--- src/rtl/motion_ctl.sv ---
// -----------------------------------------------------------------------------
// motion_ctl -- speed/steering controller for a small IR-commanded vehicle.
//
// Commands from the IR decoder go into a one-entry latch. A free-running
// divider produces a tick every CLK_HZ/TICK_HZ clocks. On each tick the
// latched command is applied to a signed speed setpoint (sp) or to the
// steering servo, and the actual speed (act) ramps toward sp by at most STEP.
// The speed magnitude and direction are derived from act, so a reversal always
// passes through zero. Obstacle status is evaluated on every clock. A blocking
// sample clamps forward motion to zero on the next edge, without ramping.
//
// FSM: OFF(0) -> RUN(1) on "on"; RUN -> BLOCKED(2) on a blocking obstacle
// sample; BLOCKED -> RUN on a clear obstacle sample; any state -> OFF on "off".
// If an "off" command, an obstacle sample and a latched command coincide on
// one tick, "off" wins, then the obstacle, then the command.
//
// Optional feature: define MOTION_CTL_WATCHDOG_EN to enable a command-loss
// watchdog. In RUN/BLOCKED it counts ticks with no accepted command. After
// WDOG_TICKS such ticks it zeroes sp, and act then ramps down. Without the
// macro, sp holds indefinitely and no watchdog logic is built.
//
// Ports:
//   clk          in   system clock, all logic on the rising edge
//   rst          in   synchronous active-high reset
//   cmd_valid    in   command strobe from the IR decoder
//   cmd[2:0]     in   000 on, 001 off, 010 fwd, 011 rev,
//                     100 left, 101 right, 110 stop, 111 centre
//   cmd_ready    out  command latch is empty and can take a command
//   obst_valid   in   obstacle status is valid this clock
//   can_move_fwd in   no obstacle ahead (qualified by obst_valid)
//   motor_dc     out  speed magnitude |act|
//   direction    out  1 = forward (act >= 0), 0 = reverse
//   servo_dc     out  steering duty cycle
//   ctl_valid    out  one-clock strobe on the clock after each tick
//   state[1:0]   out  current FSM state
// -----------------------------------------------------------------------------
module motion_ctl #(
    parameter int CLK_HZ     = 25000000,
    parameter int TICK_HZ    = 256,
    parameter int DC_W       = 8,
    parameter int STEP       = 1,
    parameter int SERVO_MIN  = 0,
    parameter int SERVO_MAX  = 2**DC_W - 1,
    parameter int SERVO_CTR  = 2**(DC_W-1),
    parameter int WDOG_TICKS = 64
) (
    input  logic            clk,
    input  logic            rst,
    input  logic            cmd_valid,
    input  logic [2:0]      cmd,
    output logic            cmd_ready,
    input  logic            obst_valid,
    input  logic            can_move_fwd,
    output logic [DC_W-1:0] motor_dc,
    output logic            direction,
    output logic [DC_W-1:0] servo_dc,
    output logic            ctl_valid,
    output logic [1:0]      state
);

    // Elaboration-time sanity checks on the configuration.
    if (CLK_HZ / TICK_HZ < 1) begin : g_bad_div
        $error("CLK_HZ/TICK_HZ must be at least 1");
    end
    if (WDOG_TICKS < 1) begin : g_bad_wdog
        $error("WDOG_TICKS must be at least 1");
    end

    localparam int DIV   = CLK_HZ / TICK_HZ;
    localparam int DIV_W = (DIV > 1) ? $clog2(DIV) : 1;

    // sp/act hold +-(2^DC_W-1), so DC_W+1 signed bits. Intermediate sums need
    // one extra bit so that saturation can see the overflow.
    localparam int SP_W = DC_W + 1;
    localparam int EX_W = DC_W + 2;

    localparam logic signed [EX_W-1:0] LIM_X  = EX_W'(2**DC_W - 1);
    localparam logic signed [EX_W-1:0] STEP_X = EX_W'(STEP);

    localparam logic [DC_W:0]   SV_MIN  = (DC_W+1)'(SERVO_MIN);
    localparam logic [DC_W:0]   SV_MAX  = (DC_W+1)'(SERVO_MAX);
    localparam logic [DC_W:0]   SV_STEP = (DC_W+1)'(STEP);
    localparam logic [DC_W-1:0] SV_CTR  = DC_W'(SERVO_CTR);

    localparam logic [2:0] CMD_ON    = 3'b000;
    localparam logic [2:0] CMD_OFF   = 3'b001;
    localparam logic [2:0] CMD_FWD   = 3'b010;
    localparam logic [2:0] CMD_REV   = 3'b011;
    localparam logic [2:0] CMD_LEFT  = 3'b100;
    localparam logic [2:0] CMD_RIGHT = 3'b101;
    localparam logic [2:0] CMD_STOP  = 3'b110;
    localparam logic [2:0] CMD_CTR   = 3'b111;

    typedef enum logic [1:0] {
        S_OFF     = 2'd0,
        S_RUN     = 2'd1,
        S_BLOCKED = 2'd2
    } state_t;

    // -------------------------------------------------------------------------
    // Arithmetic helpers
    // -------------------------------------------------------------------------
    function automatic logic signed [EX_W-1:0] ext(input logic signed [SP_W-1:0] v);
        return $signed({v[SP_W-1], v});
    endfunction

    function automatic logic signed [SP_W-1:0] sat_sp(input logic signed [EX_W-1:0] v);
        if (v > LIM_X)
            return SP_W'(LIM_X);
        else if (v < -LIM_X)
            return SP_W'(-LIM_X);
        else
            return SP_W'(v);
    endfunction

    // Move a toward s by at most STEP; land exactly on s rather than overshoot.
    function automatic logic signed [SP_W-1:0] ramp(input logic signed [SP_W-1:0] a,
                                                    input logic signed [SP_W-1:0] s);
        logic signed [EX_W-1:0] ax;
        logic signed [EX_W-1:0] sx;
        ax = ext(a);
        sx = ext(s);
        if (ax < sx)
            return (sx - ax > STEP_X) ? SP_W'(ax + STEP_X) : s;
        else if (ax > sx)
            return (ax - sx > STEP_X) ? SP_W'(ax - STEP_X) : s;
        else
            return a;
    endfunction

    // min(v, 0)
    function automatic logic signed [SP_W-1:0] clamp_nonpos(input logic signed [SP_W-1:0] v);
        return v[SP_W-1] ? v : '0;
    endfunction

    function automatic logic [DC_W-1:0] mag(input logic signed [SP_W-1:0] v);
        return v[SP_W-1] ? DC_W'(-v) : DC_W'(v);
    endfunction

    function automatic logic [DC_W-1:0] servo_left(input logic [DC_W-1:0] s);
        logic [DC_W:0] sx;
        sx = {1'b0, s};
        return (sx < SV_MIN + SV_STEP) ? DC_W'(SV_MIN) : DC_W'(sx - SV_STEP);
    endfunction

    function automatic logic [DC_W-1:0] servo_right(input logic [DC_W-1:0] s);
        logic [DC_W:0] sx;
        sx = {1'b0, s};
        return (sx + SV_STEP > SV_MAX) ? DC_W'(SV_MAX) : DC_W'(sx + SV_STEP);
    endfunction

    // -------------------------------------------------------------------------
    // Tick divider
    // -------------------------------------------------------------------------
    logic [DIV_W-1:0] div_q;
    logic             tick;

    assign tick = (div_q == DIV_W'(DIV - 1));

    always_ff @(posedge clk) begin
        if (rst)
            div_q <= '0;
        else
            div_q <= tick ? '0 : div_q + 1'b1;
    end

    // -------------------------------------------------------------------------
    // One-entry command latch
    // -------------------------------------------------------------------------
    logic       latch_full;
    logic       latch_nx;
    logic       accept;
    logic       cmd_now;
    logic [2:0] cmd_q;

    assign accept   = cmd_valid && cmd_ready;
    // The latched command is consumed by the tick. A command accepted on the
    // tick edge itself waits for the following tick.
    assign cmd_now  = tick && latch_full;
    assign latch_nx = (latch_full && !tick) || accept;

    always_ff @(posedge clk) begin
        if (rst) begin
            latch_full <= 1'b0;
            cmd_ready  <= 1'b0;
        end else begin
            latch_full <= latch_nx;
            cmd_ready  <= !latch_nx;
        end
    end

    always_ff @(posedge clk) begin
        if (accept)
            cmd_q <= cmd;
    end

    // -------------------------------------------------------------------------
    // FSM and datapath
    // -------------------------------------------------------------------------
    state_t                 state_q;
    state_t                 state_nx;
    logic signed [SP_W-1:0] sp_q;
    logic signed [SP_W-1:0] sp_nx;
    logic signed [SP_W-1:0] act_q;
    logic signed [SP_W-1:0] act_nx;
    logic [DC_W-1:0]        servo_q;
    logic [DC_W-1:0]        servo_nx;
    logic                   blocking;
    logic                   clearing;

    assign blocking = obst_valid && !can_move_fwd;
    assign clearing = obst_valid && can_move_fwd;

`ifdef MOTION_CTL_WATCHDOG_EN
    localparam int WD_W = $clog2(WDOG_TICKS + 1);

    logic [WD_W-1:0] wdog_q;
    logic            wdog_hit;

    // Fires on the tick that would complete WDOG_TICKS command-free ticks.
    assign wdog_hit = tick && (state_q != S_OFF) && !latch_full && !accept
                      && (wdog_q == WD_W'(WDOG_TICKS - 1));

    always_ff @(posedge clk) begin
        if (rst || state_q == S_OFF || accept)
            wdog_q <= '0;
        else if (tick) begin
            if (latch_full)
                wdog_q <= '0;
            else if (wdog_q != WD_W'(WDOG_TICKS))
                wdog_q <= wdog_q + 1'b1;
        end
    end
`endif

    always_ff @(posedge clk) begin
        if (rst)
            state_q <= S_OFF;
        else
            state_q <= state_nx;
    end

    always_comb begin
        state_nx = state_q;
        sp_nx    = sp_q;
        act_nx   = act_q;
        servo_nx = servo_q;

        if (cmd_now && cmd_q == CMD_OFF) begin
            state_nx = S_OFF;
            sp_nx    = '0;
            act_nx   = '0;
            servo_nx = SV_CTR;
        end else begin
            case (state_q)
                S_OFF: begin
                    sp_nx    = '0;
                    act_nx   = '0;
                    servo_nx = SV_CTR;
                    if (cmd_now && cmd_q == CMD_ON)
                        state_nx = S_RUN;
                end
                S_RUN: begin
                    if (blocking)
                        state_nx = S_BLOCKED;
                end
                S_BLOCKED: begin
                    if (clearing)
                        state_nx = S_RUN;
                end
                default: state_nx = S_OFF;
            endcase

            // Blocking takes effect immediately, no ramp.
            if (state_nx == S_BLOCKED) begin
                sp_nx  = clamp_nonpos(sp_nx);
                act_nx = clamp_nonpos(act_nx);
            end

            if (tick && state_q != S_OFF) begin
                if (cmd_now) begin
                    case (cmd_q)
                        CMD_FWD:   sp_nx    = sat_sp(ext(sp_nx) + STEP_X);
                        CMD_REV:   sp_nx    = sat_sp(ext(sp_nx) - STEP_X);
                        CMD_STOP:  sp_nx    = '0;
                        CMD_LEFT:  servo_nx = servo_left(servo_nx);
                        CMD_RIGHT: servo_nx = servo_right(servo_nx);
                        CMD_CTR:   servo_nx = SV_CTR;
                        default:   ;  // "on" while already running is a no-op
                    endcase
                end
`ifdef MOTION_CTL_WATCHDOG_EN
                if (wdog_hit)
                    sp_nx = '0;
`endif
                if (state_nx == S_BLOCKED)
                    sp_nx = clamp_nonpos(sp_nx);
                act_nx = ramp(act_nx, sp_nx);
            end
        end
    end

    always_ff @(posedge clk) begin
        if (rst) begin
            sp_q    <= '0;
            act_q   <= '0;
            servo_q <= SV_CTR;
        end else begin
            sp_q    <= sp_nx;
            act_q   <= act_nx;
            servo_q <= servo_nx;
        end
    end

    // -------------------------------------------------------------------------
    // Registered outputs
    // -------------------------------------------------------------------------
    always_ff @(posedge clk) begin
        if (rst) begin
            motor_dc  <= '0;
            direction <= 1'b1;
            ctl_valid <= 1'b0;
        end else begin
            motor_dc  <= mag(act_nx);
            direction <= !act_nx[SP_W-1];
            ctl_valid <= tick;
        end
    end

    assign servo_dc = servo_q;
    assign state    = state_q;

endmodule

--- config.mk ---
export PLATFORM = asap7
export DESIGN_NAME = motion_ctl
export DESIGN_NICKNAME = d
export VERILOG_FILES = /design/src/rtl/motion_ctl.sv
export SDC_FILE = /design/constraint.sdc
export NUM_CORES = 1
export LEC_CHECK = 0
export BUFFER_PORTS_ARGS = -buffer_cell BUFx2_ASAP7_75t_R
export CORE_UTILIZATION = 36
export CORNER = WC
export DETAILED_ROUTE_END_ITERATION = 10
export PLACE_DENSITY_LB_ADDON = 0.15
export SYNTH_ARGS = -nofsm -noshare
export SYNTH_HDL_FRONTEND = slang
export SYNTH_SLANG_ARGS = --single-unit
--- constraint.sdc ---
# times in ps, capacitances in fF
create_clock -name clk -period 1655 [get_ports clk]
set_input_delay 165.5 -clock clk [delete_from_list [all_inputs] [get_ports clk]]
set_output_delay 165.5 -clock clk [all_outputs]
set_load 10 [all_outputs]
==> implementation parameters, run 1 <==
Parameter                              Value

Status
  Result of the run    completed

Routing
  Final wirelength    2.24 mm
  Average routed wire per standard cell    2.51 µm
  DR pass1 iterations    4
  Routed via count divided by cell count    8.14
  DRC Markers    0
  Iter 0 DRT Violations    165
  Via count    7266
  Count of antenna-violating nets left after detailed routing    0

Setup path
  Crit Path Class    register to register
  Kind of cell adding the most delay to the critical path    compound AO/OA/AOI/OAI gates
  Required arrival time at the worst endpoint    1751 ps
  Critical path buffers and inverters    0
  Category of the worst setup path launch point    register
  Crit-path max cell delay    169 ps
  CP max-delay cell    DFFHQNx1_ASAP7_75t_R
  CP max FO    19
  Cell chain of the critical path    AND2x2 -> AO32x1 -> NOR2x1 -> AO221x1 -> OA211x2 -> AOI221x1 -> OR2x2 -> AO21x1 -> OA21x2 -> XNOR2x2 -> OR5x1 -> OR3x2 -> AO32x1 -> OR5x1 -> AO21x2 -> AO21x1 -> OA211x2 -> AO21x2
  Worst path arrival time    1480 ps
  Kind of end point of the critical path    register

Global routing
  GRT Resource Usage Total    8.39%
  First-pass GRT wire length    3.43 mm
  Leftover overflow at the end of global routing    0
  Number of global-route vias before repair    6505
  Largest net degree at the start of global routing    24

Floorplanning
  Overall die area    314 µm²
  DIE HEIGHT    17.7 µm
  Top-Level Pins    29
  Placeable Area    241 µm²
  Horizontal extent of the die    17.7 µm
  Initial core utilization    36.9%
  Num rows    57

Timing
  Count of endpoints failing hold in the final timing report    0
  Final worst path period share    83.6%
  Setup Skew    8.36 ps
  Number of setup violations in the final report    0
  Pin slew with the least headroom to its limit    233 ps
  Setup repair after global routing missed its margin    false
  Min cycle time layout    1384 ps
  Peak Freq    722 MHz
  Final Max Slew Viols    0
  Worst slew margin relative to its limit    27.2%
  Fin Setup TNS    0 ps

Synthesis
  Synthesized instance count    780
  Dominant cell by count in the synthesized netlist    INVx1_ASAP7_75t_R
  Number of storage elements in the synthesis netlist    59
  Synth async-reset ratio    0%
  Cell taking the most area after synthesis    DFFHQNx1_ASAP7_75t_R
  Seq/Total Area, Yosys    19.3%
  Dominant cells by area after synthesis    DFFHQNx1_ASAP7_75t_R (19%), AO21x1_ASAP7_75t_R (5.9%), OR3x1_ASAP7_75t_R (5.5%)
  Syn avg cell area    0.114 µm²
  Post-synthesis net count    788
  Synthesis Warnings    1
  Proportion of netlist area held by the largest area contributor    19.3%
  Top cell types by occurrence after synthesis    INVx1_ASAP7_75t_R (65), AO21x1_ASAP7_75t_R (60), DFFHQNx1_ASAP7_75t_R (59)
  Area of the mapped netlist    89.0 µm²
  Dominant register cell in the synthesized netlist    DFFHQNx1_ASAP7_75t_R
  Synth unique cells    47

Clock network
  Clock buffer count from CTS    9
  Count of buffers added by post-CTS timing repair for setup    0
  Hold_buf cts    0
  Number of sinks driven by the clock tree    59
  CTS tree    built
  CTS HTree Levels    3
  CTS resizes    0
  Number of buffers on the longest clock path    2
  Root Driver    BUFx4_ASAP7_75t_R
  Clk Latency, worst-skew pair    96 ps
  Clock input transition at the sequential cells of the worst setup and hold paths    35 ps

Placed design
  Detailed placement HPWL    1.72 mm
  Quantity of I/O buffers inserted on ports    28
  Final weighted congestion in routability-driven placement    0.596
  Total cell area at the placement stage    90.6 µm²

Worst hold path
  Worst hold path class    register to register

Power and ir drop
  Leakage power    1360 nW
  Peak supply drop    0.407 mV
  Ratio of total power to cell area    813 nW/µm²

Final layout
  Layout Area Growth over Synthesis    4.55%
  Fraction of final layout cells sized beyond drive strength 1    31.7%
  Number of nets in the layout    782
  Number of antenna repair diodes    0
  Post-route cell area    93.0 µm²

Run
  Maxcap violations    0
==> logic make-up (layout without fill, tap and decap cells) <==
logic type,count (synthesis),in the layout,synth area share (%)
flops,59,59,19.3
buf+inv,112,111,7.52
simple gates,351,351,36.8
fa+ha+maj,7,7,1.03
xor+xnor,32,32,5.82
compound gates,219,219,29.5
==> power by group <==
part / total [W] / switching, W / internal (W)
clock network: 0.0000324 / 0.0000147 / 0.0000176
registers: 0.0000352 / 0.00000115 / 0.0000339
logic: 0.00000812 / 0.00000411 / 0.00000284
total: 0.0000757 / 0.0000200 / 0.0000543
==> per-stage QoR <==
step	util, %	cells	total power (W)	setup WS [ps]	hold WS (ps)
after floorplan	-	780	0.0000438	534	94.5
after global placement	37.6	877	0.0000445	298	97.3
after detailed placement	37.6	877	0.0000446	273	97.6
after CTS	38.6	893	0.0000762	286	98.3
after global routing	38.6	893	0.0000777	227	98.8
final	38.6	893	0.0000757	271	98.6
==> flip-flops by register name (all words and copies together) (netlist names) <==
name and count:
ctl_valid 1, act_q 9, motor_dc 7, cmd_ready 1, latch_full 1, direction 1
servo_dc 8, div_q 17, sp_q 9, state 2, cmd_q 3
==> worst register-to-register path: cells and delay by family, from the launching register on <==
kind / cells / stage delay [ps]
AO/OA/AOI/OAI: 11 / 690
AND/OR/NAND/NOR: 6 / 474
flip-flops: 1 / 169
XOR/XNOR: 1 / 54
==> routing by layer <==
layer	global-route usage, %	vias to the layer above	wire length [µm]
M6	0	0	0
M5	1.42	0	31
M7	0	-	0
M4	2.09	34	177
M1	-	2803	-
M2	20.1	4028	912
M3	17.0	401	1120
==> cells in the final DEF (no fill, tap or decap), drive strengths merged, types with 25 or more instances in the layout <==
master | netlist | routed
XNOR2 | 25 | 25
OR3 | 58 | 58
AND3 | 56 | 56
AO21 | 64 | 64
OR2 | 27 | 27
NOR2 | 53 | 53
OA21 | 27 | 27
INV | 65 | 68
AND2 | 56 | 56
DFFHQN | 59 | 59
NAND2 | 34 | 34
BUF | 47 | 42
==> layout make-up <==
class                           instances  area, µm²
Clock buffer                           12       1.76
Clock inverter                          4      0.627
Fill cell                            1212        148
Inverter                               65       2.84
Multi-Input combinational cell        609       65.1
Sequential cell                        59       17.2
Tap cell                              114       3.32
Timing Repair Buffer                   30       2.19
==> worst paths after layout <==
kind / startpoint / end / slack, ps / depth (start not counted)
min: div_q[6] / div_q[6] / 99 / 2
max reg2reg: state[1] / motor_dc[6] / 271 / 18
max: state[1] / motor_dc[6] / 271 / 18
min reg2reg: div_q[6] / div_q[6] / 99 / 2
Note: power is estimated with default switching activity, not from simulation.
==> run 2: changes to the inputs <==
- clock period: 1655 -> 1120 ps (I/O delays scaled with it)
==> run 2 against run 1 <==
  * Clock skew decreased by 1.0 ps
  * Sequential share of layout area decreased by 1.8 points
  * Combinational power up 69%
  * Final area increased by 11%
  * Die area did not move
  * First-iteration DRC count increased by 7.3%
  * Sequential power rose by 45%
  * Via count up 7.0%
  * Hold slack worse by 50 ps
  * Non-clock buffer count rose by 121
==> implementation parameters, run 2 (synthesis results as in run 1) <==
Parameter                              Value

Status
  Result of the run    completed

Routing
  Final wirelength    2.37 mm
  Iter 0 DRT Violations    177
  DRC Markers    0
  Routed via count divided by cell count    7.67
  Via count    7777
  Count of antenna-violating nets left after detailed routing    0
  Average routed wire per standard cell    2.34 µm
  DR pass1 iterations    5

Timing
  Number of setup violations in the final report    0
  Fin Setup TNS    0 ps
  Peak Freq    911 MHz
  Worst-case setup margin in the final layout    22.6 ps
  Final Max Slew Viols    0
  Final worst path period share    98.0%
  Count of endpoints failing hold in the final timing report    0
  Setup repair after global routing missed its margin    false
  Min cycle time layout    1097 ps
  Worst slew margin relative to its limit    19.8%
  Pin slew with the least headroom to its limit    257 ps
  Setup Skew    7.36 ps

Clock network
  CTS tree    built
  Root Driver    BUFx4_ASAP7_75t_R
  Clock input transition at the sequential cells of the worst setup and hold paths    42 ps
  Number of sinks driven by the clock tree    59
  Clock buffer count from CTS    9
  Number of buffers on the longest clock path    2
  Clk Latency, worst-skew pair    96 ps
  CTS HTree Levels    3

Setup path
  CP max FO    11
  Worst R2R Path Depth    19
  Termination of the worst setup path    motor_dc[6]
  Required arrival time at the worst endpoint    1216 ps
  Reg-to-reg critical path endpoint    motor_dc[6]
  Beginning of the critical path    state[1]
  Crit Path Class    register to register
  Kind of end point of the critical path    register
  Beginning of the worst register-to-register path    state[1]
  Category of the worst setup path launch point    register
  R2R setup slack    23 ps
  Worst path arrival time    1193 ps

Floorplanning
  Overall die area    314 µm²
  Top-Level Pins    29
  Horizontal extent of the die    17.7 µm
  Placeable Area    241 µm²
  Initial core utilization    36.9%
  Num rows    57
  DIE HEIGHT    17.7 µm

Final layout
  Number of nets in the layout    903
  Number of antenna repair diodes    0
  Layout Area Growth over Synthesis    15.8%
  Number of inserted filler cells in the final layout    1275
  Fraction of final layout cells sized beyond drive strength 1    41.2%
  Top library cells by usage in the layout, fill and taps aside    BUFx2_ASAP7_75t_R (134), INVx1_ASAP7_75t_R (65), AO21x1_ASAP7_75t_R (60), DFFHQNx1_ASAP7_75t_R (59), OR3x1_ASAP7_75t_R (56)
  Most common cell after layout, fill and taps aside    BUFx2_ASAP7_75t_R
  Number of flip-flops in the largest register    17
  Register ranked first by flip-flop count    div_q
  Registers with the most flip-flops    div_q x17, act_q x9, sp_q x9

Worst hold path
  Hold Crit Depth    2
  Worst hold path class    input port to register

Power and ir drop
  Ratio of total power to cell area    1130 nW/µm²
  Leakage power    1610 nW
  Peak supply drop    0.730 mV

Global routing
  GRT Resource Usage Total    8.89%
  Largest net degree at the start of global routing    18
  Leftover overflow at the end of global routing    0
  Number of global-route vias before repair    7128
  First-pass GRT wire length    3.63 mm

Placed design
  Quantity of I/O buffers inserted on ports    28
  Final weighted congestion in routability-driven placement    0.632
  Place WS    -15.0 ps
  Detailed placement HPWL    1.91 mm

Run
  Maxcap violations    0
-- run 2: cell count changes in the layout (fill, tap and decap cells not counted), sizes merged --
| cell | previous run | this run |
|---|---|---|
| BUF | 42 | 162 |
| INV | 68 | 69 |
-- run 2: worst min-delay path by stage --
stage | slack [ps] | end | start
2_1_floorplan | 94 | div_q[6] | div_q[6]
3_3_place_gp | 97 | div_q[2] | div_q[2]
3_5_place_dp | 99 | div_q[2] | div_q[2]
4_1_cts | 47 | motor_dc[4] | rst
5_1_grt | 42 | motor_dc[4] | rst
6_report | 49 | motor_dc[4] | rst
-- run 2: power by group --
part | total, W | internal [W] | leakage [nW] | switching [W]
registers | 0.0000510 | 0.0000500 | 152 | 0.000000902
logic | 0.0000137 | 0.00000494 | 1410 | 0.00000740
clock network | 0.0000520 | 0.0000280 | 44.8 | 0.0000240
-- run 2: repair_timing --
action | in CTS | in global routing
resized for setup | 0 | 8
hold buffers | 0 | 0
setup buffers | 3 | 12
endpoints found under the setup margin | 3 | 3
pin swaps | 2 | 20
-- run 2: final cells by class --
class / count / area, µm² / area share [%]
multi-input combinational: 609 / 65.2 / 63.3
sequential: 59 / 17.2 / 16.7
clock inverter: 5 / 0.787 / 0.764
clock buffer: 11 / 1.79 / 1.74
tap: 114 / 3.32 / 3.23
timing repair buffer: 151 / 11.8 / 11.5
inverter: 65 / 2.84 / 2.76
-- run 2: worst max-delay path, cell delays in order (launching register included) --
cell,delay (ps)
DFFHQNx1_ASAP7_75t_R,92
BUFx3_ASAP7_75t_R,41
AO32x1_ASAP7_75t_R,76
BUFx3_ASAP7_75t_R,60
OR3x1_ASAP7_75t_R,57
OR4x1_ASAP7_75t_R,61
AO21x1_ASAP7_75t_R,34
AO21x2_ASAP7_75t_R,46
AO21x2_ASAP7_75t_R,53
AND2x4_ASAP7_75t_R,40
OR4x1_ASAP7_75t_R,50
OA211x2_ASAP7_75t_R,58
XOR2x2_ASAP7_75t_R,41
OR5x1_ASAP7_75t_R,91
AND2x2_ASAP7_75t_R,42
OR5x1_ASAP7_75t_R,70
AO21x2_ASAP7_75t_R,50
AO21x1_ASAP7_75t_R,37
OA211x2_ASAP7_75t_R,56
AO21x2_ASAP7_75t_R,39
-- run 2: metal layers --
layer | wire length (µm) | global-route usage, % | vias up
M1 | - | - | 3046
M6 | 0 | 0 | 0
M3 | 1220 | 18.8 | 397
M2 | 956 | 21.1 | 4297
M5 | 37 | 1.56 | 0
M4 | 160 | 1.37 | 37
M7 | 0 | 0 | -
-- run 2: stage by stage --
step	hold WS [ps]	instance area [µm²]	total power, W	util, %	instances
4_1_cts	47.4	102	0.000117	42.3	1002
5_1_grt	42.4	103	0.000120	42.7	1014
3_5_place_dp	99.2	99.1	0.0000666	41.1	983
3_3_place_gp	96.7	99.1	0.0000664	41.1	983
6_report	48.8	103	0.000117	42.7	1014
2_1_floorplan	94.5	89.0	0.0000641	-	780
